The PDK used here is ASAP7 with modified .lib files: the timing, capacitance and power values were changed, while the .lef, .gds and wire RC files are unchanged. All results below are for the modified .lib, and differ from what the original PDK gives.

File: config.mk
export PLATFORM = asap7
export DESIGN_NAME = unary_operand_serializer_flat
export DESIGN_NICKNAME = d
export VERILOG_FILES = /design/src/rtl/unary_operand_serializer_pkg.sv /design/src/rtl/unary_operand_serializer_if.sv /design/src/rtl/unary_operand_serializer_load_down_counter.sv /design/src/rtl/unary_operand_serializer.sv /design/src/flat_wrapper.sv
export SDC_FILE = /design/constraint.sdc
export NUM_CORES = 1
export LEC_CHECK = 0
export BUFFER_PORTS_ARGS = -buffer_cell BUFx4_ASAP7_75t_R
export CORE_MARGIN = 0.75
export CORE_UTILIZATION = 58
export CORNER = TC
export DETAILED_ROUTE_END_ITERATION = 12
export GPL_TIMING_DRIVEN = 0
export HOLD_SLACK_MARGIN = 12.0
export PLACE_DENSITY = 0.86
export SETUP_SLACK_MARGIN = 10.0
export SYNTH_ARGS = -nofsm -noshare
export SYNTH_HDL_FRONTEND = slang
export SYNTH_HIERARCHICAL = 1
export SYNTH_MINIMUM_KEEP_SIZE = 0
export SYNTH_SLANG_ARGS = --single-unit
export TC_NLDM_LIB_FILES = /design/modified/asap7sc7p5t_AO_RVT_TT_nldm_211120.lib /design/modified/asap7sc7p5t_INVBUF_RVT_TT_nldm_220122.lib /design/modified/asap7sc7p5t_OA_RVT_TT_nldm_211120.lib /design/modified/asap7sc7p5t_SIMPLE_RVT_TT_nldm_211120.lib /design/modified/asap7sc7p5t_SEQ_RVT_TT_nldm_220123.lib
File: constraint.sdc
# times in ps, capacitances in fF
create_clock -name clk -period 927 [get_ports clk]
set_input_delay 92.7 -clock clk [delete_from_list [all_inputs] [get_ports clk]]
set_output_delay 92.7 -clock clk [all_outputs]
set_load 5 [all_outputs]
File: src/rtl/unary_operand_serializer_pkg.sv
// Shared types and sizing helpers for the unary operand serializer.
package unary_pkg;

    // Serializer control states.
    typedef enum logic [1:0] {
        IDLE  = 2'd0,
        SEND  = 2'd1,
        GUARD = 2'd2
    } ser_state_t;

    // Number of unary slots in one burst for a given binary width.
    function automatic int u_bits(input int bin_bits);
        return 1 << bin_bits;
    endfunction

    // Idle window after a burst: long enough for the multiplier to drain
    // every partial product of operand B, plus a small safety margin.
    function automatic int guard_len(input int b, input int bin_bits, input int extra);
        return ((b + 1) << bin_bits) + extra;
    endfunction

endpackage

File: src/rtl/unary_operand_serializer_if.sv
// Operand handshake plus serial unary output bundle.
interface unary_operand_serializer_if #(
    parameter int BIN_BITS = 4
);
    logic [BIN_BITS-1:0] in_a;
    logic [BIN_BITS-1:0] in_b;
    logic                in_valid;
    logic                in_ready;
    logic                out_a;
    logic                out_b;
    logic                out_valid;
    logic                busy;

    // Operand producer / downstream observer side.
    modport master (
        output in_a,
        output in_b,
        output in_valid,
        input  in_ready,
        input  out_a,
        input  out_b,
        input  out_valid,
        input  busy
    );

    // Serializer side.
    modport slave (
        input  in_a,
        input  in_b,
        input  in_valid,
        output in_ready,
        output out_a,
        output out_b,
        output out_valid,
        output busy
    );
endinterface

File: src/rtl/unary_operand_serializer_load_down_counter.sv
// Loadable down counter with a zero flag; saturates at zero.
module load_down_counter #(
    parameter int WIDTH = 10
) (
    input  logic             clk,
    input  logic             reset,
    input  logic             load,
    input  logic [WIDTH-1:0] load_value,
    input  logic             dec,
    output logic             zero
);

    logic [WIDTH-1:0] count;

    // Load has priority over decrement; decrement stops at zero.
    always_ff @(posedge clk or posedge reset) begin
        if (reset) begin
            count <= '0;
        end else if (load) begin
            count <= load_value;
        end else if (dec && (count != '0)) begin
            count <= count - WIDTH'(1);
        end
    end

    assign zero = (count == '0);

endmodule

File: src/rtl/unary_operand_serializer.sv
// Converts a pair of binary operands into thermometer-coded serial bursts
// followed by a guard window sized to the downstream multiplier drain time.
module unary_operand_serializer
    import unary_pkg::*;
#(
    parameter int BIN_BITS    = 4,
    parameter int EXTRA_GUARD = 2
) (
    input logic                          clk,
    input logic                          reset,
    unary_operand_serializer_if.slave    bus
);

    localparam int U_BITS  = u_bits(BIN_BITS);
    localparam int GUARD_W = 2 * BIN_BITS + 2;
    localparam logic [BIN_BITS-1:0] LAST_SLOT = BIN_BITS'(U_BITS - 1);

    ser_state_t          state;
    logic [BIN_BITS-1:0] slot;
    logic [BIN_BITS-1:0] a_q;
    logic [BIN_BITS-1:0] b_q;
    logic                out_a_r;
    logic                out_b_r;
    logic                out_valid_r;
    logic                busy_r;

    logic                transfer;
    logic                last_slot;
    logic [BIN_BITS:0]   next_slot;
    logic                guard_load;
    logic                guard_dec;
    logic                guard_zero;
    logic [GUARD_W-1:0]  guard_value;

    assign bus.in_ready = (state == IDLE) && !reset;
    assign transfer     = bus.in_valid && bus.in_ready;

    // slot always names the slot currently on the output registers, so the
    // next slot's bits are computed from slot+1 (one bit wider, never wraps).
    assign last_slot = (slot == LAST_SLOT);
    assign next_slot = {1'b0, slot} + (BIN_BITS + 1)'(1);

    // The counter is loaded with G-1 on the SEND->GUARD edge and the FSM
    // leaves GUARD on the edge where it already reads zero, giving exactly
    // G cycles of GUARD.
    assign guard_load  = (state == SEND) && last_slot;
    assign guard_dec   = (state == GUARD);
    assign guard_value = GUARD_W'(guard_len(int'(b_q), BIN_BITS, EXTRA_GUARD) - 1);

    load_down_counter #(
        .WIDTH (GUARD_W)
    ) u_guard_counter (
        .clk        (clk),
        .reset      (reset),
        .load       (guard_load),
        .load_value (guard_value),
        .dec        (guard_dec),
        .zero       (guard_zero)
    );

    // Control FSM with registered serial outputs.
    always_ff @(posedge clk or posedge reset) begin
        if (reset) begin
            state       <= IDLE;
            slot        <= '0;
            a_q         <= '0;
            b_q         <= '0;
            out_a_r     <= 1'b0;
            out_b_r     <= 1'b0;
            out_valid_r <= 1'b0;
            busy_r      <= 1'b0;
        end else begin
            case (state)
                IDLE: begin
                    if (transfer) begin
                        a_q         <= bus.in_a;
                        b_q         <= bus.in_b;
                        slot        <= '0;
                        // Slot 0 goes out straight from the incoming operands.
                        out_valid_r <= 1'b1;
                        out_a_r     <= (bus.in_a != '0);
                        out_b_r     <= (bus.in_b != '0);
                        busy_r      <= 1'b1;
                        state       <= SEND;
                    end
                end
                SEND: begin
                    if (last_slot) begin
                        slot        <= '0;
                        out_valid_r <= 1'b0;
                        out_a_r     <= 1'b0;
                        out_b_r     <= 1'b0;
                        state       <= GUARD;
                    end else begin
                        slot    <= next_slot[BIN_BITS-1:0];
                        out_a_r <= (next_slot < {1'b0, a_q});
                        out_b_r <= (next_slot < {1'b0, b_q});
                    end
                end
                GUARD: begin
                    if (guard_zero) begin
                        busy_r <= 1'b0;
                        state  <= IDLE;
                    end
                end
                default: begin
                    state <= IDLE;
                end
            endcase
        end
    end

    assign bus.out_a     = out_a_r;
    assign bus.out_b     = out_b_r;
    assign bus.out_valid = out_valid_r;
    assign bus.busy      = busy_r;

endmodule

File: src/flat_wrapper.sv
// flat-port wrapper written by rule: the top's interface ports become plain ports
module unary_operand_serializer_flat import unary_pkg::*;
#(
    parameter int BIN_BITS    = 4,
    parameter int EXTRA_GUARD = 2
)
  (clk, reset, bus_in_a, bus_in_b, bus_in_valid, bus_in_ready, bus_out_a, bus_out_b, bus_out_valid, bus_busy);
  unary_operand_serializer_if #(.BIN_BITS(BIN_BITS)) bus_i ();
  input logic clk;
  input logic reset;
  input wire logic [$bits(bus_i.in_a)-1:0] bus_in_a;
  input wire logic [$bits(bus_i.in_b)-1:0] bus_in_b;
  input wire logic [$bits(bus_i.in_valid)-1:0] bus_in_valid;
  output wire logic [$bits(bus_i.in_ready)-1:0] bus_in_ready;
  output wire logic [$bits(bus_i.out_a)-1:0] bus_out_a;
  output wire logic [$bits(bus_i.out_b)-1:0] bus_out_b;
  output wire logic [$bits(bus_i.out_valid)-1:0] bus_out_valid;
  output wire logic [$bits(bus_i.busy)-1:0] bus_busy;
  assign bus_i.in_a = bus_in_a;
  assign bus_i.in_b = bus_in_b;
  assign bus_i.in_valid = bus_in_valid;
  assign bus_in_ready = bus_i.in_ready;
  assign bus_out_a = bus_i.out_a;
  assign bus_out_b = bus_i.out_b;
  assign bus_out_valid = bus_i.out_valid;
  assign bus_busy = bus_i.busy;
  unary_operand_serializer #(.BIN_BITS(BIN_BITS), .EXTRA_GUARD(EXTRA_GUARD)) u_core (.clk(clk), .reset(reset), .bus(bus_i));
endmodule
File: asap7_excerpts/config.mk
# Some lines of asap7/config.mk
# The design's config.mk overrides what is set with ?=.
export DONT_USE_CELLS          = *x1p*_ASAP7* *xp*_ASAP7*
export DONT_USE_CELLS          += SDF* ICG*
export IO_PLACER_H             ?= M4
export IO_PLACER_V             ?= M5
export MIN_ROUTING_LAYER       ?= M2
export MIN_CLK_ROUTING_LAYER   ?= M4
export MAX_ROUTING_LAYER       ?= M7
File: asap7_excerpts/tech.lef
# Some lines of asap7/lef/asap7_tech_1x_201209.lef
LAYER M2
  TYPE ROUTING ;
  DIRECTION HORIZONTAL ;
  WIDTH 0.018 ;
  PITCH 0.045 0.036 ;
END M2
LAYER M3
  TYPE ROUTING ;
  DIRECTION VERTICAL ;
  PITCH 0.036 ;
  WIDTH 0.018 ;
END M3
LAYER M4
  TYPE ROUTING ;
  DIRECTION HORIZONTAL ;
  PITCH 0.048 ;
  WIDTH 0.024 ;
END M4
LAYER M5
  TYPE ROUTING ;
  DIRECTION VERTICAL ;
  PITCH 0.048 ;
  WIDTH 0.024 ;
END M5
LAYER M6
  TYPE ROUTING ;
  DIRECTION HORIZONTAL ;
  PITCH 0.064 ;
  WIDTH 0.032 ;
END M6
LAYER M7
  TYPE ROUTING ;
  DIRECTION VERTICAL ;
  PITCH 0.064 ;
  WIDTH 0.032 ;
  TYPE ROUTING ;
  DIRECTION VERTICAL ;
END M7
# Some lines of asap7/lef/asap7sc7p5t_28_R_1x_220121a.lef
SITE asap7sc7p5t
  CLASS CORE ;
  SIZE 0.054 BY 0.270 ;
END asap7sc7p5t
File: asap7_excerpts/setRC.tcl
# Some lines of asap7/setRC.tcl
# Resistance in kohm and capacitance in fF, per um of wire. Final timing uses extracted values instead.
set_layer_rc -layer M2 -resistance 4.62311E-02 -capacitance 1.84542E-01
set_layer_rc -layer M3 -resistance 3.63251E-02 -capacitance 1.53955E-01
set_layer_rc -layer M4 -resistance 2.03083E-02 -capacitance 1.89434E-01
set_layer_rc -layer M5 -resistance 1.93005E-02 -capacitance 1.71593E-01
set_layer_rc -layer M6 -resistance 1.18619E-02 -capacitance 1.76146E-01
set_layer_rc -layer M7 -resistance 1.25311E-02 -capacitance 1.47030E-01
set_wire_rc -signal -resistance 3.23151E-02 -capacitance 1.73323E-01
set_wire_rc -clock -resistance 5.13971E-02 -capacitance 1.44549E-01
File: asap7_excerpts/modified/cells.lib
/* modified .lib (not the original values) */
/* Excerpt of the modified library that the flow read. Cells: for some kinds of gate, the type with
   the most instances after synthesis of the first run. It also covers part of the worst setup path
   after layout of the first run. Some of that path's arcs have their delay table, with only the
   index points near the path's slews and loads. Where several tables fit an arc's edges, the
   slowest sets its delay; tables that set no delay on this path are left out. Further tables are
   examples, with their first few index points only. All files have the units and conditions of the
   first. Other cells, attributes and tables are omitted. */
/* /design/modified/asap7sc7p5t_AO_RVT_TT_nldm_211120.lib (modified) */
library (asap7sc7p5t_AO_RVT_TT_nldm_211120) {
  delay_model : table_lookup;
  capacitive_load_unit (1,ff);
  leakage_power_unit : "1pW";
  time_unit : "1ps";
  voltage_unit : "1V";
  nom_voltage : 0.7;
  lu_table_template (delay_template_7x7_x1) {
    variable_1 : input_net_transition;
    variable_2 : total_output_net_capacitance;
  }
  power_lut_template (power_template_7x7_x1) {
    variable_1 : input_transition_time;
    variable_2 : total_output_net_capacitance;
  }
  cell (AO21x1_ASAP7_75t_R) {
    area : 0.08748;
    leakage_power () {
      value : 143.173;
    }
    pin (Y) {
      direction : output;
      function : "(A1 * A2) + (B)";
      internal_power () {
        related_pin : "B";
        when : "(!A1 * !A2)";
        rise_power (power_template_7x7_x1) {
          index_1 ("5, 10");
          index_2 ("0.72, 1.44");
          values ( \
            "0.0838898, 0.0872546", \
            "0.080437, 0.0836117" \
          );
        }
      }
    }
    pin (A1) {
      direction : input;
      capacitance : 0.578266;
      rise_capacitance : 0.578266;
      fall_capacitance : 0.569378;
    }
    pin (A2) {
      direction : input;
      capacitance : 0.592821;
      rise_capacitance : 0.592821;
      fall_capacitance : 0.592394;
    }
    pin (B) {
      direction : input;
      capacitance : 0.593566;
      rise_capacitance : 0.58709;
      fall_capacitance : 0.593566;
    }
  }
  cell (AO221x1_ASAP7_75t_R) {
    area : 0.1458;
    pin (Y) {
      direction : output;
      function : "(A1 * A2) + (B1 * B2) + (C)";
      timing () {
        related_pin : "B2";
        timing_sense : positive_unate;
        timing_type : combinational;
        when : "(A1 * !A2 * B1 * !C)";
        cell_rise (delay_template_7x7_x1) {
          index_1 ("20, 40, 80");
          index_2 ("0.72, 1.44");
          values ( \
            "32.5443, 37.17", \
            "37.415, 42.146", \
            "44.8684, 49.7486" \
          );
        }
      }
    }
    pin (A1) {
      direction : input;
      capacitance : 0.490786;
      rise_capacitance : 0.483518;
      fall_capacitance : 0.490786;
    }
    pin (A2) {
      direction : input;
      capacitance : 0.45511;
      rise_capacitance : 0.452808;
      fall_capacitance : 0.45511;
    }
    pin (B1) {
      direction : input;
      capacitance : 0.538549;
      rise_capacitance : 0.538351;
      fall_capacitance : 0.538549;
    }
    pin (B2) {
      direction : input;
      capacitance : 0.504352;
      rise_capacitance : 0.504352;
      fall_capacitance : 0.498581;
    }
    pin (C) {
      direction : input;
      capacitance : 0.500924;
      rise_capacitance : 0.494262;
      fall_capacitance : 0.500924;
    }
  }
}
/* /design/modified/asap7sc7p5t_INVBUF_RVT_TT_nldm_220122.lib (modified) */
library (asap7sc7p5t_INVBUF_RVT_TT_nldm_211120) {
  lu_table_template (delay_template_7x7_x1) {
    variable_1 : input_net_transition;
    variable_2 : total_output_net_capacitance;
  }
  cell (BUFx6f_ASAP7_75t_R) {
    area : 0.1458;
    leakage_power () {
      value : 683.484;
    }
    pin (Y) {
      direction : output;
      function : "A";
      timing () {
        related_pin : "A";
        timing_sense : positive_unate;
        timing_type : combinational;
        cell_rise (delay_template_7x7_x1) {
          index_1 ("5, 10, 20");
          index_2 ("2.88, 5.76");
          values ( \
            "19.6831, 22.9279", \
            "22.0027, 25.2408", \
            "26.4322, 29.6571" \
          );
        }
      }
    }
    pin (A) {
      direction : input;
      capacitance : 1.09461;
      rise_capacitance : 1.09354;
      fall_capacitance : 1.09461;
    }
  }
  cell (INVx1_ASAP7_75t_R) {
    area : 0.04374;
    leakage_power () {
      value : 69.0644;
    }
    pin (Y) {
      direction : output;
      function : "!A";
    }
    pin (A) {
      direction : input;
      capacitance : 0.51454;
      rise_capacitance : 0.51454;
      fall_capacitance : 0.514307;
    }
  }
  cell (INVx4_ASAP7_75t_R) {
    area : 0.08748;
    pin (Y) {
      direction : output;
      function : "!A";
      timing () {
        related_pin : "A";
        timing_sense : negative_unate;
        timing_type : combinational;
        cell_fall (delay_template_7x7_x1) {
          index_1 ("20, 40, 80, 160");
          index_2 ("2.88, 5.76, 11.52");
          values ( \
            "16.3717, 22.0733, 30.8488", \
            "21.442, 29.4145, 41.2213", \
            "27.9132, 38.9481, 55.3382", \
            "36.0323, 51.1342, 73.6946" \
          );
        }
      }
    }
    pin (A) {
      direction : input;
      capacitance : 1.93925;
      rise_capacitance : 1.93896;
      fall_capacitance : 1.93925;
    }
  }
}
/* /design/modified/asap7sc7p5t_OA_RVT_TT_nldm_211120.lib (modified) */
library (asap7sc7p5t_OA_RVT_TT_nldm_211120) {
  lu_table_template (delay_template_7x7_x1) {
    variable_1 : input_net_transition;
    variable_2 : total_output_net_capacitance;
  }
  power_lut_template (power_template_7x7_x1) {
    variable_1 : input_transition_time;
    variable_2 : total_output_net_capacitance;
  }
  cell (OA21x2_ASAP7_75t_R) {
    area : 0.10206;
    leakage_power () {
      value : 280.959;
    }
    pin (Y) {
      direction : output;
      function : "(A1 * B) + (A2 * B)";
      timing () {
        related_pin : "A1";
        timing_sense : positive_unate;
        timing_type : combinational;
        cell_rise (delay_template_7x7_x1) {
          index_1 ("5, 10, 20");
          index_2 ("1.44, 2.88");
          values ( \
            "23.1384, 27.184", \
            "24.8068, 28.8496", \
            "28.4381, 32.4195" \
          );
        }
      }
      internal_power () {
        related_pin : "B";
        when : "(!A1 * A2)";
        rise_power (power_template_7x7_x1) {
          index_1 ("5, 10, 20");
          index_2 ("1.44, 2.88, 5.76");
          values ( \
            "0.11671, 0.12235, 0.128072", \
            "0.114222, 0.119692, 0.12556", \
            "0.11141, 0.113942, 0.120316" \
          );
        }
      }
    }
    pin (A1) {
      direction : input;
      capacitance : 0.565778;
      rise_capacitance : 0.558088;
      fall_capacitance : 0.565778;
    }
    pin (A2) {
      direction : input;
      capacitance : 0.596589;
      rise_capacitance : 0.595602;
      fall_capacitance : 0.596589;
    }
    pin (B) {
      direction : input;
      capacitance : 0.584107;
      rise_capacitance : 0.584107;
      fall_capacitance : 0.576413;
    }
  }
}
/* /design/modified/asap7sc7p5t_SIMPLE_RVT_TT_nldm_211120.lib (modified) */
library (asap7sc7p5t_SIMPLE_RVT_TT_nldm_211120) {
  lu_table_template (delay_template_7x7_x1) {
    variable_1 : input_net_transition;
    variable_2 : total_output_net_capacitance;
  }
  cell (AND2x2_ASAP7_75t_R) {
    area : 0.08748;
    leakage_power () {
      value : 188.73;
    }
    pin (Y) {
      direction : output;
      function : "(A * B)";
    }
    pin (A) {
      direction : input;
      capacitance : 0.497826;
      rise_capacitance : 0.497826;
      fall_capacitance : 0.484206;
    }
    pin (B) {
      direction : input;
      capacitance : 0.542112;
      rise_capacitance : 0.541806;
      fall_capacitance : 0.542112;
    }
  }
  cell (AND3x1_ASAP7_75t_R) {
    area : 0.08748;
    pin (Y) {
      direction : output;
      function : "(A * B * C)";
      timing () {
        related_pin : "A";
        timing_sense : positive_unate;
        timing_type : combinational;
        cell_rise (delay_template_7x7_x1) {
          index_1 ("40, 80, 160");
          index_2 ("0.72, 1.44, 2.88");
          values ( \
            "52.2852, 58.7601, 69.8112", \
            "63.4206, 69.9085, 81.0502", \
            "79.1395, 85.8598, 97.1427" \
          );
        }
      }
    }
    pin (A) {
      direction : input;
      capacitance : 0.607448;
      rise_capacitance : 0.606775;
      fall_capacitance : 0.607448;
    }
    pin (B) {
      direction : input;
      capacitance : 0.569605;
      rise_capacitance : 0.569605;
      fall_capacitance : 0.557334;
    }
    pin (C) {
      direction : input;
      capacitance : 0.568859;
      rise_capacitance : 0.568859;
      fall_capacitance : 0.555455;
    }
  }
  cell (NAND2x1_ASAP7_75t_R) {
    area : 0.08748;
    leakage_power () {
      value : 141.415;
    }
    pin (Y) {
      direction : output;
      function : "(!A) + (!B)";
      timing () {
        related_pin : "B";
        timing_sense : negative_unate;
        timing_type : combinational;
        cell_rise (delay_template_7x7_x1) {
          index_1 ("20, 40");
          index_2 ("2.88, 5.76");
          values ( \
            "44.3969, 66.9348", \
            "58.577, 81.9598" \
          );
        }
      }
    }
    pin (A) {
      direction : input;
      capacitance : 0.752539;
      rise_capacitance : 0.752539;
      fall_capacitance : 0.725018;
    }
    pin (B) {
      direction : input;
      capacitance : 0.752652;
      rise_capacitance : 0.751521;
      fall_capacitance : 0.752652;
    }
  }
  cell (NOR2x1_ASAP7_75t_R) {
    area : 0.08748;
    leakage_power () {
      value : 168.229;
    }
    pin (Y) {
      direction : output;
      function : "(!A * !B)";
      timing () {
        related_pin : "A";
        timing_sense : negative_unate;
        timing_type : combinational;
        cell_rise (delay_template_7x7_x1) {
          index_1 ("5, 10");
          index_2 ("0.72, 1.44, 2.88");
          values ( \
            "15.1937, 19.7867, 28.835", \
            "17.6552, 22.2845, 31.3798" \
          );
        }
      }
    }
    pin (A) {
      direction : input;
      capacitance : 0.720979;
      rise_capacitance : 0.693895;
      fall_capacitance : 0.720979;
    }
    pin (B) {
      direction : input;
      capacitance : 0.73237;
      rise_capacitance : 0.73237;
      fall_capacitance : 0.730591;
    }
  }
  cell (OR2x2_ASAP7_75t_R) {
    area : 0.08748;
    leakage_power () {
      value : 345.428;
    }
    pin (Y) {
      direction : output;
      function : "(A) + (B)";
      timing () {
        related_pin : "A";
        timing_sense : positive_unate;
        timing_type : combinational;
        cell_rise (delay_template_7x7_x1) {
          index_1 ("40, 80, 160");
          index_2 ("1.44, 2.88");
          values ( \
            "50.7287, 56.5394", \
            "64.6927, 70.7035", \
            "83.8484, 90.3613" \
          );
        }
      }
    }
    pin (A) {
      direction : input;
      capacitance : 0.50165;
      rise_capacitance : 0.490503;
      fall_capacitance : 0.50165;
    }
    pin (B) {
      direction : input;
      capacitance : 0.515556;
      rise_capacitance : 0.515556;
      fall_capacitance : 0.514363;
    }
  }
  cell (TIEHIx1_ASAP7_75t_R) {
    area : 0.04374;
    leakage_power () {
      value : 1.65721;
    }
    pin (H) {
      direction : output;
      function : "1";
    }
  }
  cell (XNOR2x2_ASAP7_75t_R) {
    area : 0.16038;
    leakage_power () {
      value : 447.055;
    }
    pin (Y) {
      direction : output;
      function : "(A * B) + (!A * !B)";
      timing () {
        related_pin : "A";
        timing_sense : positive_unate;
        timing_type : combinational;
        when : "B";
        cell_rise (delay_template_7x7_x1) {
          index_1 ("5, 10");
          index_2 ("1.44, 2.88");
          values ( \
            "27.0364, 31.5991", \
            "28.4619, 33.024" \
          );
        }
      }
    }
    pin (A) {
      direction : input;
      capacitance : 0.807304;
      rise_capacitance : 0.803766;
      fall_capacitance : 0.807304;
    }
    pin (B) {
      direction : input;
      capacitance : 0.780489;
      rise_capacitance : 0.780489;
      fall_capacitance : 0.693689;
    }
  }
}
/* /design/modified/asap7sc7p5t_SEQ_RVT_TT_nldm_220123.lib (modified) */
library (asap7sc7p5t_SEQ_RVT_TT_nldm_220123) {
  lu_table_template (delay_template_7x7) {
    variable_1 : input_net_transition;
    variable_2 : total_output_net_capacitance;
  }
  power_lut_template (passive_power_template_7x1) {
    variable_1 : input_transition_time;
  }
  cell (DFFASRHQNx1_ASAP7_75t_R) {
    area : 0.37908;
    leakage_power () {
      value : 545.369;
    }
    pin (QN) {
      direction : output;
      function : "IQN";
      timing () {
        related_pin : "CLK";
        timing_sense : non_unate;
        timing_type : rising_edge;
        cell_rise (delay_template_7x7) {
          index_1 ("20, 40, 80");
          index_2 ("2.88, 5.76");
          values ( \
            "82.7108, 99.3525", \
            "89.2882, 105.935", \
            "98.6132, 115.259" \
          );
        }
      }
    }
    pin (CLK) {
      direction : input;
      capacitance : 0.337916;
      rise_capacitance : 0.337916;
      fall_capacitance : 0.3366;
      internal_power () {
        when : "(!D * !RESETN * !SETN * !QN)";
        rise_power (passive_power_template_7x1) {
          index_1 ("5, 10");
          values ( \
            "0.18958, 0.187517" \
          );
        }
      }
    }
    pin (D) {
      direction : input;
      capacitance : 0.410026;
      rise_capacitance : 0.410026;
      fall_capacitance : 0.407891;
    }
    pin (RESETN) {
      direction : input;
      capacitance : 0.540047;
      rise_capacitance : 0.540047;
      fall_capacitance : 0.538247;
    }
    pin (SETN) {
      direction : input;
      capacitance : 0.787999;
      rise_capacitance : 0.786385;
      fall_capacitance : 0.787999;
    }
    ff (IQN,IQNN) {
      clear : "!SETN";
      clocked_on : "CLK";
      next_state : "!D";
      preset : "!RESETN";
    }
  }
}
The following results are with the modified .lib, not the original.
## After elaboration in Yosys (flattened, before gate mapping)

Cells that the tools add are included.

- $add $sub $neg: 5
- Multipliers: 0
- Div/mod/pow operators: 0
- Order comparisons: 2
- Eq/ne operators: 6
- Shift-type cells: 0
- Mux-type cells: 20
- Bitwise logic cells: 0
- Reduce and logical (&&, ||, !) cells: 18

Operators by type and width:

| operator | number |
|---|---|
| 2-to-1 mux 10 bit | 2 |
| adder 10 x 3 -> 10 bit (second input constant) | 1 |
| adder 4 x 1 -> 5 bit (second input constant) | 2 |
| zero test 10 bit | 1 |
| less-than comparator 5 x 4 -> 1 bit | 2 |
| nonzero test 10 bit | 1 |
| subtractor 10 x 1 -> 10 bit (second input constant) | 1 |
| subtractor 10 x 2 -> 10 bit (second input constant) | 1 |
| AND reduction 3 bit | 3 |
| 2-to-1 mux 4 bit | 2 |
| case mux 1 bit (2 select lines) | 4 |
| case mux 4 bit (2 select lines) | 1 |
| nonzero test 4 bit | 2 |
| 2-to-1 mux 1 bit | 7 |
| 2-to-1 mux 2 bit | 3 |
| inequality test 2 x 1 -> 1 bit (second input constant) | 3 |
| case mux 2 bit (3 select lines) | 1 |
| nonzero test 2 bit | 3 |
| equality test 4 bit (second input constant) | 1 |
| logical AND 1 bit | 4 |
| AND reduction 2 bit | 2 |
| equality test 2 x 1 -> 1 bit (second input constant) | 1 |
| equality test 2 bit (second input constant) | 1 |
| zero test 2 bit | 1 |
| zero test 1 bit | 1 |

- Register bits: 28
- Latch bits: 0
- RAM bits: 0
- ROM bits: 0
- Bits of input ports: 11
- Output and inout bits: 5
- Logic and storage cells: 60
- Memories: 0

## Longest topological paths before layout

Gate-level depths: netlist of the first run.

- Depth after elaboration: 5
- Depth in mapped cells: 8
- Mapped depth without buffers: 7

## Cells and area by module

Netlist of the first run, hierarchy kept.

Modules (own cells, without submodules):

| module | times used | cells each | area each (µm²) | seq. area each (µm²) |
|---|---|---|---|---|
| unary_operand_serializer | 1 | 131 | 18.546 | 6.823 |
| load_down_counter | 1 | 71 | 10.687 | 3.791 |

## Worst setup path after synthesis of the first run

No wires, ideal clock.

- Path kind: reg-to-reg
- Start point: register u_core.slot[2]
- End point: register u_core.u_guard_counter.count[8]
- Library setup time: 10.3 ps
- Arrival time: 471.5 ps
- Required time: 916.7 ps
- Setup slack: 445.2 ps
- Stages on the path, launching flop included: 9
- Path buffers: 1
- Cell sequence: DFFASRHQNx1 > BUFx6f > OR3x2 > OR2x2 > OR2x2 > INVx2 > INVx1 > OR2x2 > OA31x2

- Cells in the longest elaborated chain, start to end: 3
- Elaborated cells on any way between the ends: 4
- Classes of those cells: eq/ne (1); mux (1); reduce/logical (2)

Ends and longest elaborated chain:

| element | line | RTL |
|---|---|---|
| start, declared | unary_operand_serializer.sv:19 | `logic [BIN_BITS-1:0] slot;` |
| start signal, assigned | unary_operand_serializer.sv:95 | `slot <= next_slot[BIN_BITS-1:0];` |
| equality test 4 bit (*) | unary_operand_serializer.sv:40 | `assign last_slot = (slot == LAST_SLOT);` |
| logical AND 1 bit (*) | unary_operand_serializer.sv:46 | `assign guard_load = (state == SEND) && last_slot;` |
| named net u_core.guard_load | unary_operand_serializer.sv:30 | `logic guard_load;` |
| 2-to-1 mux 10 bit or nonzero test 2 bit (tied branches) | n/a |  |
| end signal, assigned | unary_operand_serializer_load_down_counter.sv:20 | `count <= load_value;` |
| end signal, assigned | unary_operand_serializer_load_down_counter.sv:22 | `count <= count - WIDTH'(1);` |
| end, declared | unary_operand_serializer_load_down_counter.sv:13 | `logic [WIDTH-1:0] count;` |

Mark *: on every way through the listed nets, which the timed path passes. The rest lies on a longest branch.
A chain may end at the register's enable or synchronous reset.

## Final worst setup path of the first run

- Start point: register u_core.state[0]
- End point: register u_core.u_guard_counter.count[1]

- Cells in the longest elaborated chain, start to end: 3
- Elaborated cells on any way between the ends: 6
- Classes of those cells: eq/ne (2); mux (1); reduce/logical (3)

Ends and longest elaborated chain:

| element | line | RTL |
|---|---|---|
| start, declared | unary_operand_serializer.sv:18 | `ser_state_t state;` |
| start signal, assigned | unary_operand_serializer.sv:64 | `state <= IDLE;` |
| start signal, assigned | unary_operand_serializer.sv:84 | `state <= SEND;` |
| start signal, assigned | unary_operand_serializer.sv:93 | `state <= GUARD;` |
| equality test 2 x 1 -> 1 bit (*) | unary_operand_serializer.sv:46 |  |
| logical AND 1 bit (*) | unary_operand_serializer.sv:46 |  |
| named net u_core.guard_load | unary_operand_serializer.sv:30 |  |
| 2-to-1 mux 10 bit or nonzero test 2 bit (tied branches) | n/a |  |

Marks and branches as above.

## The excerpt's cells in the synthesized netlist of the first run

Instances and area:

| cell | number | area of all instances (µm²) |
|---|---|---|
| DFFASRHQNx1 | 28 | 10.614 |
| INVx1 | 22 | 0.962 |
| AO21x1 | 14 | 1.225 |
| OA21x2 | 12 | 1.225 |
| AND2x2 | 11 | 0.962 |
| NAND2x1 | 10 | 0.875 |
| AND3x1 | 8 | 0.700 |
| BUFx6f | 6 | 0.875 |
| OR2x2 | 6 | 0.525 |
| XNOR2x2 | 4 | 0.642 |
| AO221x1 | 2 | 0.292 |
| TIEHIx1 | 2 | 0.087 |
| INVx4 | 1 | 0.087 |
| NOR2x1 | 1 | 0.087 |
| types not in the excerpt (27) | 75 | 10.075 |
| total | 202 | 29.233 |

## Slew, load and delay along the final worst setup path of the first run

Extracted parasitics: loads include the wires, and delays are computed at the effective capacitance, not at the whole load.

- Path kind: reg-to-reg
- Launch clock arrival: 68.1 ps

Arcs:

| cell | timing arc | edge in and out | input wire delay (ps) | input slew (ps) | load (fF) | arc delay (ps) |
|---|---|---|---|---|---|---|
| DFFASRHQNx1 | CLK -> QN | rise -> rise | 0.0 | 55.7 | 5.46 | 107.6 |
| INVx4 | A -> Y | rise -> fall | 0.4 | 73.6 | 3.84 | 30.2 |
| NAND2x1 | B -> Y | fall -> rise | 0.3 | 36.7 | 4.04 | 65.5 |
| OR2x2 | A -> Y | rise -> rise | 0.1 | 105.8 | 1.71 | 72.0 |
| INVx2 | A -> Y | rise -> fall | 0.1 | 25.3 | 3.46 | 25.5 |
| INVx1 | A -> Y | fall -> rise | 0.6 | 29.9 | 9.75 | 87.1 |
| AND3x1 | A -> Y | rise -> rise | 0.5 | 156.5 | 1.27 | 83.5 |
| AO221x1 | B2 -> Y | rise -> rise | 0.1 | 34.0 | 0.69 | 35.7 |

- Arrival time: 577.6 ps
- Required time: 974.5 ps
- Setup slack: 396.9 ps

The following results are with the modified .lib, not the original.
==> results of run 1 <==
[cells by family (layout without fill, tap and decap cells)]
kind of cell           after synthesis  after routing  synth area share
buffers and inverters               38             57           0.09227
XOR/XNOR                             5              5           0.02743
flip-flops                          28             28            0.3631
AO/OA/AOI/OAI                       72             72            0.3307
other                                3             33          0.004489
AND/OR/NAND/NOR                     56             56            0.1820
[metal layers]
layer	GRT usage	vias to the layer above
M5	0.01732	0
M2	0.2157	1160
M4	0.01483	11
M6	0	0
M1	-	779
M7	0	-
M3	0.1634	128
[final cells by class]
class	count	area, sq um
clock inverter	1	0.07290
timing repair buffer	15	1.531
tap	52	1.516
clock buffer	3	0.2187
inverter	25	1.166
buffer	13	1.531
fill	245	15.78
multi-input combinational	133	15.79
tie	33	1.443
sequential	28	10.61
[worst register-to-register path, stage delays in order (launching register included)]
cell and delay, ps:
DFFASRHQNx1 108, INVx4 31, NAND2x1 66, OR2x2 72, INVx2 26, INVx1 88, AND3x1 84, AO221x1 36
[registers in the layout, summed over array words and instances, names as in the netlist]
register                      count
u_core/bus.out_a                  1
u_core/bus.out_valid              1
u_core/bus.out_b                  1
u_core/a_q                        4
u_core/slot                       4
u_core/state                      2
u_core/b_q                        4
u_core/bus.busy                   1
u_core/u_guard_counter/count     10
[how the worst max path moves through the flow]
stage | depth (start not counted) | from | endpoint
floorplan | 8 | u_core/slot[2]$_DFFE_PP0P_ | u_core/u_guard_counter/count[8]$_DFFE_PP0P_
global placement | 8 | u_core/slot[2]$_DFFE_PP0P_ | u_core/u_guard_counter/count[8]$_DFFE_PP0P_
detailed placement | 7 | u_core/state[0]$_DFFE_PP0P_ | u_core/u_guard_counter/count[1]$_DFFE_PP0P_
CTS | 7 | u_core/state[0]$_DFFE_PP0P_ | u_core/u_guard_counter/count[1]$_DFFE_PP0P_
global route | 6 | u_core/state[1]$_DFFE_PP0P_ | u_core/u_guard_counter/count[1]$_DFFE_PP0P_
finish | 7 | u_core/state[0]$_DFFE_PP0P_ | u_core/u_guard_counter/count[1]$_DFFE_PP0P_
[synth_stat cells, types with 2 or more instances]
cell	count	area [sq um]
OR4x1	3	0.3062
AOI221x1	4	0.8165
OR3x1	6	0.5249
AND4x1	3	0.3062
AO32x1	4	0.4666
AND4x2	2	0.2333
OAI21x1	11	1.283
AO221x1	2	0.2916
INVx2	2	0.1166
OA31x2	4	0.8748
AO211x2	2	0.4666
OA211x2	4	0.4666
AO21x1	14	1.225
INVx1	22	0.9623
OR2x2	6	0.5249
OA21x2	12	1.225
AOI21x1	5	0.5832
AND2x2	11	0.9623
BUFx3	2	0.1750
AOI22x1	2	0.2916
AO31x2	6	1.400
TIEHIx1	2	0.08748
BUFx2	2	0.1458
AND3x1	8	0.6998
OR5x1	2	0.2333
DFFASRHQNx1	28	10.61
NAND2x1	10	0.8748
XNOR2x2	4	0.6415
NAND3x1	2	0.3208
BUFx6f	6	0.8748
[cells in the final DEF (no fill, tap or decap), types with 3 or more instances in the layout]
| master | synthesis | final |
|---|---|---|
| AND2x2 | 11 | 11 |
| AND3x1 | 8 | 8 |
| AND4x1 | 3 | 3 |
| AO21x1 | 14 | 14 |
| AO31x2 | 6 | 6 |
| AO32x1 | 4 | 4 |
| AOI21x1 | 5 | 5 |
| AOI221x1 | 4 | 4 |
| BUFx2 | 2 | 5 |
| BUFx4 | 1 | 16 |
| BUFx6f | 6 | 6 |
| DFFASRHQNx1 | 28 | 28 |
| INVx1 | 22 | 22 |
| NAND2x1 | 10 | 10 |
| OA211x2 | 4 | 4 |
| OA21x2 | 12 | 12 |
| OA31x2 | 4 | 4 |
| OAI21x1 | 11 | 11 |
| OR2x2 | 6 | 6 |
| OR3x1 | 6 | 6 |
| OR4x1 | 3 | 3 |
| TIEHIx1 | 2 | 29 |
| TIELOx1 | 1 | 4 |
| XNOR2x2 | 4 | 4 |
[power by group]
part,internal (mW),switching [mW]
Combinational,0.0603,0.0705
Clock,0.00317,0.00922
Sequential,0.0403,0.0166
==> results.md, run 1 <==
- Synthesized instance count: 202
- CTS H-tree lvls: 1
- Row count: 26
- Fin. Hold Viols: 0
- Overall power: 0.2001 mW
- M3 WL: 242 um
- Layout Cells excl Fill: 303
- Final worst slack: 396.9 ps
- Hold buffers post-CTS: 0
- Max Cap Viol: 0
- VDD IR max: 1.184 mV
- R2R Path Start: u_core/state[0]$_DFFE_PP0P_
- CTS tree: built
- Min-Delay Path Class: in2reg
- Synthesis-to-finish area growth: 15.91%
- Worst path bufs/invs: 3
- Largest net degree at the start of global routing: 21
- Max-slew violations: 0
- Top sig layer: M5
- 1st-pass router iterations: 4
- CTS Buf Count: 3
- Final wirelength: 494 um
- Gr usage total: 0.08487
- Die H: 8.599 um
- R2r endpoint: u_core/u_guard_counter/count[1]$_DFFE_PP0P_
- Final setup violating endpoints: 0
- Fin crit share: 0.5718
- Max Freq: 1.887 GHz
- Leakage: 38.40 nW
- ANT cells: 0
- CTS resizes: 0
- Arr. time, crit path: 578 ps
- Worst min-delay path startpoint: bus_in_b[2]
- GRT overflow: 0
- R2r setup slk: 397 ps
- Post-DR wirelength/cell: 1.630 um
- Status: finished clean
- Yosys warning count: 34
- Minimum clock period: 530.1 ps
- Cell area power density: 5905 nW/um^2
- Vias: 2078
- Reg2Reg Depth: 7
- Initial DRC Count: 68
- Final HPWL DP: 389.5 um
- Post-CTS setup buffer count: 0
- IO Count: 16
- Setup TNS: 0 ps
- First-pass GRT wire length: 827 um
- Wire length on M2: 200 um
- Hold path cells: 2
- Final ANT Viol Nets: 0
- Core ar.: 49.66 sq um
- Slowest stage cell, crit path: DFFASRHQNx1
- Crit-path max FO: 9
- Slowest cell delay on critical path: 108 ps
- Top delay family on crit path: simple AND/OR/NAND/NOR gates
- GP Congestion: 0.5252
- Final Skew: 6.879 ps
- Fraction of layout cells with a size suffix above 1: 0.3586
- Cell Area, Synth: 29.23 sq um
- Nets: 263
- Clk Latency, worst-skew pair: 68 ps
- Finished Cell Area: 33.88 sq um
- Pre-CTS setup slack: 409.3 ps
- Final core utilization: 0.6823
- Kind of critical path: reg2reg
- PortBufs: 15
- Hold Path End: u_core/b_q[2]$_DFFE_PP0P_
- Longest Clk Path Bufs: 2
- M4 routed WL: 43 um
- Placed Cells: 299
- Relative slew margins: 0.3055
- Critical Path End Type: flip-flop
- Die ar.: 73.94 sq um
- FFs w/ async S/R, synth: 1.000
- Die extent in x: 8.599 um
- Data required time at the worst endpoint: 975 ps
- RSZ-0062 raised after global routing: false
- Starting Density: 0.5887
- Least-Margin Pin Slew: 222.2 ps
- Via/cell ratio: 6.858
- Sink Count: 28
- Residual DRC count: 0
- CTS root buf: BUFx2
- Dpl cell area: 33.59 sq um
- Mapped Avg Cell Area: 0.1447 sq um
- Cell variety after synth: 41
- Startpoint types: flip-flop
- Sequential cell area fraction in the yosys report: 0.3631
- Top FF cell, synth: DFFASRHQNx1
- WHS: 49.22 ps
- Synth Register Bits: 28
- CP Cell Sequence: INVx4 -> NAND2x1 -> OR2x2 -> INVx2 -> INVx1 -> AND3x1 -> AO221x1
- Clock transition at path regs: 56 ps
- Vias in the first global route: 1807
(Power assumes the default switching activity.)
==> run 2: changes to the inputs <==
- CORE_UTILIZATION: 58 -> 54
- PLACE_DENSITY: 0.86 -> 0.84
- clock period: 927 -> 460 ps (I/O delays scaled with it)
The following results are with the modified .lib, not the original.
==> results.md, run 2 (synthesis gave the netlist of run 1 again) <==
- Kind of critical path: reg2reg
- Most common cell after layout, fill and taps aside: TIEHIx1
- Core ar.: 53.54 sq um (+7.8%)
- VDD IR max: 2.946 mV (+150%)
- Final setup violating endpoints: 0 (unchanged)
- Most frequent cells in the layout: TIEHIx1 (29), DFFASRHQNx1 (28), INVx1 (21)
- Post-DR wirelength/cell: 1.658 um (+1.7%)
- CTS tree: built
- Max reg flops: 10 (unchanged)
- Max-slew violations: 0 (unchanged)
- First-pass GRT wire length: 873 um (+5.6%)
- Vias in the first global route: 1883 (+4.2%)
- Fraction of layout cells with a size suffix above 1: 0.3931 (+0.03456)
- Final HPWL DP: 391.7 um (+0.56%)
- Nets: 274 (+4.2%)
- 1st-pass router iterations: 4 (unchanged)
- Row count: 27 (+3.8%)
- R2r setup slk: 20 ps (-377 ps)
- Switch share: 0.4755 (-0.005935)
- Gr usage total: 0.08723 (+0.002359)
- Sink Count: 28 (unchanged)
- Startpoint types: flip-flop
- Final ANT Viol Nets: 0 (unchanged)
- Die extent in x: 8.857 um (+3.0%)
- Starting Density: 0.5460 (-0.04265)
- IO Count: 16 (unchanged)
- Minimum clock period: 440.0 ps (-90.06 ps)
- Clock Power Share: 0.072 (+0.010)
- PortBufs: 15 (unchanged)
- Die ar.: 78.45 sq um (+6.1%)
- RSZ-0062 raised after global routing: false
- Vias: 2105 (+1.3%)
- Sequential fraction of design power: 0.279 (-0.005)
- Initial DRC Count: 87 (+28%)
- P_int: 0.2163 mW (+110%)
- Top reg by flops: u_core/u_guard_counter/count
- Status: finished clean
- GRT overflow: 0 (unchanged)
- Data required time at the worst endpoint: 511 ps (-464 ps)
- Clock transition at path regs: 55 ps (about the same)
- Least-Margin Pin Slew: 225.1 ps (+2.846 ps)
- ANT cells: 0 (unchanged)
- CTS H-tree lvls: 1 (unchanged)
- Combinational Power Share: 0.650 (-0.004)
- CTS Buf Count: 3 (unchanged)
- Critical Path End Type: flip-flop
- Fin. Hold Viols: 0 (unchanged)
- Final wirelength: 524 um (+6.1%)
- Wire length on M2: 207 um (+3.5%)
- CTS root buf: BUFx2
- Min-Delay Path Class: in2async
- Via/cell ratio: 6.661 (-2.9%)
- Die H: 8.857 um (+3.0%)
- Overall power: 0.4126 mW (+110%)
- Residual DRC count: 0 (unchanged)
- M3 WL: 261 um (+7.9%)
- R2r endpoint: u_core/u_guard_counter/count[7]$_DFFE_PP0P_
- Final Skew: 6.093 ps (-0.7860 ps)
- Fin crit share: 0.9565 (+0.3847)
- Leakage: 41.83 nW (+8.9%)
- Slowest stage cell, crit path: DFFASRHQNx1
- P_sw: 0.1962 mW (+100%)
- Reg2Reg Depth: 8 (+1)
- Arr. time, crit path: 491 ps (-87 ps)
- Clk Latency, worst-skew pair: 68 ps (about the same)
- Crit-path max FO: 10 (+1)
- Max Cap Viol: 0 (unchanged)
- Largest net degree at the start of global routing: 21 (unchanged)
- Setup TNS: 0 ps (unchanged)
- Longest Clk Path Bufs: 2 (unchanged)
- M4 routed WL: 48 um (+12%)
- Relative slew margins: 0.2966 (-0.008894)
- Slowest cell delay on critical path: 83 ps (-24 ps)
- Max Freq: 2.273 GHz (+20%)
- Synthesis-to-finish area growth: 20.15%
- Cell area power density: 11750 nW/um^2 (+99%)
- CP Cell Sequence: BUFx6f -> OR3x2 -> OR2x2 -> OR2x2 -> INVx4 -> BUFx6f -> AND2x2 -> AO31x2
- R2R Path Start: u_core/slot[0]$_DFFE_PP0P_
- GP Congestion: 0.5508 (+4.9%)
## run 2: area by class of cell
cell class / instances / area [sq um]
fillers: 261 / 18.41
multi-input cells: 133 / 15.85
flip-flops and latches: 28 / 10.61
repair buffers: 26 / 2.406
plain buffers: 13 / 1.604
well taps: 54 / 1.575
tie cells: 33 / 1.443
inverters: 25 / 1.239
clock buffers: 4 / 0.3937
## run 2: stage by stage
stage | area (sq um) | hold WS [ps] | worst slack (ps) | util | std cells
final | 35.12 | 10.89 | 20.00 | 0.6560 | 316
after global routing | 35.12 | 14.22 | 7.058 | 0.6560 | 316
after CTS | 34.73 | 12.89 | 12.09 | 0.6487 | 312
after detailed placement | 33.68 | 89.49 | -22.03 | 0.6291 | 301
after global placement | 33.68 | 87.78 | -20.65 | 0.6291 | 301
after floorplan | 30.57 | 46.62 | 11.24 | - | 232
## run 2: power groups by stage
stage,Sequential [mW],Clock [mW],Combinational [mW]
6_report,0.115,0.0295,0.268
5_1_grt,0.118,0.0319,0.281
4_1_cts,0.115,0.0299,0.265
3_5_place_dp,0.117,0,0.261
3_3_place_gp,0.116,0,0.259
2_1_floorplan,0.112,0,0.233
## run 2: worst max-delay path: cells and delay by family (launching register included)
family / cells / cell delay (ps)
DFF: 1 / 83
AOI/OAI and AO/OA: 1 / 31
and+or+nand+nor: 4 / 205
buffers and inverters: 3 / 102
## run 2: per-layer routing
layer  vias to the layer above  track usage  share of wire
M1                         801            -              -
M2                        1161       0.2157           0.40
M3                         134       0.1746           0.50
M4                           9      0.01429          0.092
M5                           0      0.01887          0.015
M6                           0            0              0
M7                           -            0              0
## run 2: worst max path at each step
stage                                            from                                     endpoint
after floorplan            u_core/slot[2]$_DFFE_PP0P_  u_core/u_guard_counter/count[8]$_DFFE_PP0P_
after global placement     u_core/slot[2]$_DFFE_PP0P_  u_core/u_guard_counter/count[8]$_DFFE_PP0P_
after detailed placement   u_core/slot[2]$_DFFE_PP0P_  u_core/u_guard_counter/count[8]$_DFFE_PP0P_
after CTS                  u_core/slot[0]$_DFFE_PP0P_  u_core/u_guard_counter/count[7]$_DFFE_PP0P_
after global routing      u_core/state[1]$_DFFE_PP0P_  u_core/u_guard_counter/count[5]$_DFFE_PP0P_
final                      u_core/slot[0]$_DFFE_PP0P_  u_core/u_guard_counter/count[7]$_DFFE_PP0P_
## run 2: timing repair
item / 4_1_cts / 5_1_grt
endpoints found under the hold margin: 6 / 0
gates resized for setup: 5 / 2
setup buffers: 1 / 4
hold buffers: 6 / 0
pin swaps: 1 / 0
setup endpoints to repair: 8 / 6
==> run 3: changes to the inputs <==
- CORE_UTILIZATION: 54 -> 56
- CTS_BUF_LIST: unset -> BUFx4_ASAP7_75t_R
- PLACE_DENSITY: 0.84 -> 0.87
The following results are with the modified .lib, not the original.
==> results.md, run 3 (synthesis gave the netlist of run 1 again) <==
- Fraction of layout cells with a size suffix above 1: 0.3837 (-0.009409)
- Vias in the first global route: 1901 (+0.96%)
- Max Cap Viol: 0 (unchanged)
- Fin crit share: 0.9638 (+0.007254)
- Via/cell ratio: 6.668 (about the same)
- Largest net degree at the start of global routing: 21 (unchanged)
- RSZ-0062 raised after global routing: true
- Max-slew violations: 0 (unchanged)
- GRT overflow: 0 (unchanged)
- Die ar.: 76.13 sq um (-3.0%)
- IO Count: 16 (unchanged)
- CTS tree: built
- Combinational Power Share: 0.656 (+0.006)
- Placed Cells: 299 (-0.66%)
- Die H: 8.725 um (-1.5%)
- Core ar.: 50.42 sq um (-5.8%)
- Top reg by flops: u_core/u_guard_counter/count
- Starting Density: 0.5798 (+0.03379)
- Wire length on M2: 196 um (-5.3%)
- P_int: 0.2147 mW (-0.76%)
- Final ANT Viol Nets: 0 (unchanged)
- Clk Latency, worst-skew pair: 72 ps (+4 ps)
- Data required time at the worst endpoint: 514 ps (+3 ps)
- Cell area power density: 11770 nW/um^2 (+0.18%)
- P_sw: 0.1932 mW (-1.5%)
- Nets: 271 (-1.1%)
- Crit-path max FO: 10 (unchanged)
- WHS: 12.81 ps (+1.918 ps)
- Max reg flops: 10 (unchanged)
- Kind of critical path: reg2reg
- Most frequent cells in the layout: TIEHIx1 (29), DFFASRHQNx1 (28), INVx1 (21)
- Startpoint types: flip-flop
- Critical Path End Type: flip-flop
- Relative slew margins: 0.2908 (-0.005847)
- CTS H-tree lvls: 1 (unchanged)
- Leakage: 40.32 nW (-3.6%)
- Max Freq: 2.256 GHz (-0.75%)
- Die extent in x: 8.725 um (-1.5%)
- ANT cells: 0 (unchanged)
- Clock transition at path regs: 31 ps (-24 ps)
- M3 WL: 244 um (-6.5%)
- Initial DRC Count: 49 (-44%)
- Top sig layer: M5
- First-pass GRT wire length: 851 um (-2.5%)
- Final HPWL DP: 367.7 um (-6.1%)
- Sequential fraction of design power: 0.281 (+0.002)
- Gr usage total: 0.08465 (-0.002574)
- Arr. time, crit path: 497 ps (+6 ps)
- PortBufs: 15 (unchanged)
- Min-Delay Path Class: in2async
- Final setup violating endpoints: 0 (unchanged)
- Overall power: 0.4080 mW (-1.1%)
- Final wirelength: 495 um (-5.5%)
- Layout Cells excl Fill: 310 (-1.9%)
- CTS Buf Count: 3 (unchanged)
- Least-Margin Pin Slew: 227.0 ps (+1.871 ps)
- Final Skew: 3.407 ps (-2.686 ps)
- M4 routed WL: 45 um (-6.3%)
- Post-DR wirelength/cell: 1.597 um (-3.7%)
- Most common cell after layout, fill and taps aside: TIEHIx1
- Fin. Hold Viols: 0 (unchanged)
- Row count: 26 (-3.7%)
- Switch share: 0.4737 (-0.001871)
- Minimum clock period: 443.3 ps (+3.337 ps)
- Vias: 2067 (-1.8%)
- VDD IR max: 2.323 mV (-21%)
- Final core utilization: 0.6877 (+0.03163)
- Status: finished clean
- 1st-pass router iterations: 3 (-1)
- GP Congestion: 0.5312 (-3.6%)
- CTS root buf: BUFx4
- Longest Clk Path Bufs: 2 (unchanged)
- Residual DRC count: 0 (unchanged)
- Sink Count: 28 (unchanged)
- Clock Power Share: 0.064 (-0.008)
- Synthesis-to-finish area growth: 18.60%
run 3: routing by layer:
layer  vias up  track usage
M1         794            -
M5           0      0.02311
M6           0            0
M3         105       0.1622
M7           -            0
M2        1160       0.2117
M4           8      0.01557
run 3: path summary, 6_finish.rpt:
check | start | to | slack [ps] | cells after the start
max | u_core/slot[2]$_DFFE_PP0P_ | u_core/u_guard_counter/count[4]$_DFFE_PP0P_ | 17 | 8
max in group asynchronous | reset | u_core/b_q[0]$_DFFE_PP0P_ | 378 | 2
min reg2reg | u_core/u_guard_counter/count[9]$_DFFE_PP0P_ | u_core/u_guard_counter/count[9]$_DFFE_PP0P_ | 89 | 2
min | reset | u_core/u_guard_counter/count[6]$_DFFE_PP0P_ | 13 | 2
max reg2reg | u_core/slot[2]$_DFFE_PP0P_ | u_core/u_guard_counter/count[4]$_DFFE_PP0P_ | 17 | 8
min in group clk | bus_in_a[2] | u_core/a_q[2]$_DFFE_PP0P_ | 30 | 3
run 3: stage by stage:
step / setup slack [ps] / instance area (sq um) / setup TNS (ps)
global placement: -14.28 / 33.62 / -56.36
global route: 9.122 / 34.67 / 0
floorplan: 11.24 / 30.57 / 0
finish: 16.66 / 34.67 / 0
CTS: 21.00 / 34.58 / 0
detailed placement: -20.30 / 33.62 / -88.67
run 3: area by class of cell:
cell class                      instances  area [sq um]
Buffer                                 13         1.575
Clock buffer                            3        0.3062
Fill cell                             253         15.75
Inverter                               25         1.225
Multi-Input combinational cell        133         15.85
Sequential cell                        28         10.61
Tap cell                               52         1.516
Tie cell                               33         1.443
Timing Repair Buffer                   23         2.143
run 3: timing repair:
action,in CTS,in global routing
endpoints found under the hold margin,6,0
pin swaps,1,0
setup endpoints to repair,6,3
hold buffers,6,0
resized for setup,5,0
setup buffers,1,1
run 3: critical path, stage by stage (launching register included):
cell         delay (ps)
DFFASRHQNx1          77
BUFx6f               38
OR3x2                64
OR2x2                48
OR2x2                48
INVx3                31
BUFx4f               43
AND2x2               42
AO31x2               31
run 3: power by group through the flow:
stage	Combinational, mW	Sequential, mW	Clock (mW)
2_1_floorplan	0.233	0.112	0
3_3_place_gp	0.257	0.115	0
3_5_place_dp	0.260	0.116	0
4_1_cts	0.264	0.115	0.0263
5_1_grt	0.281	0.117	0.0283
6_report	0.267	0.114	0.0260
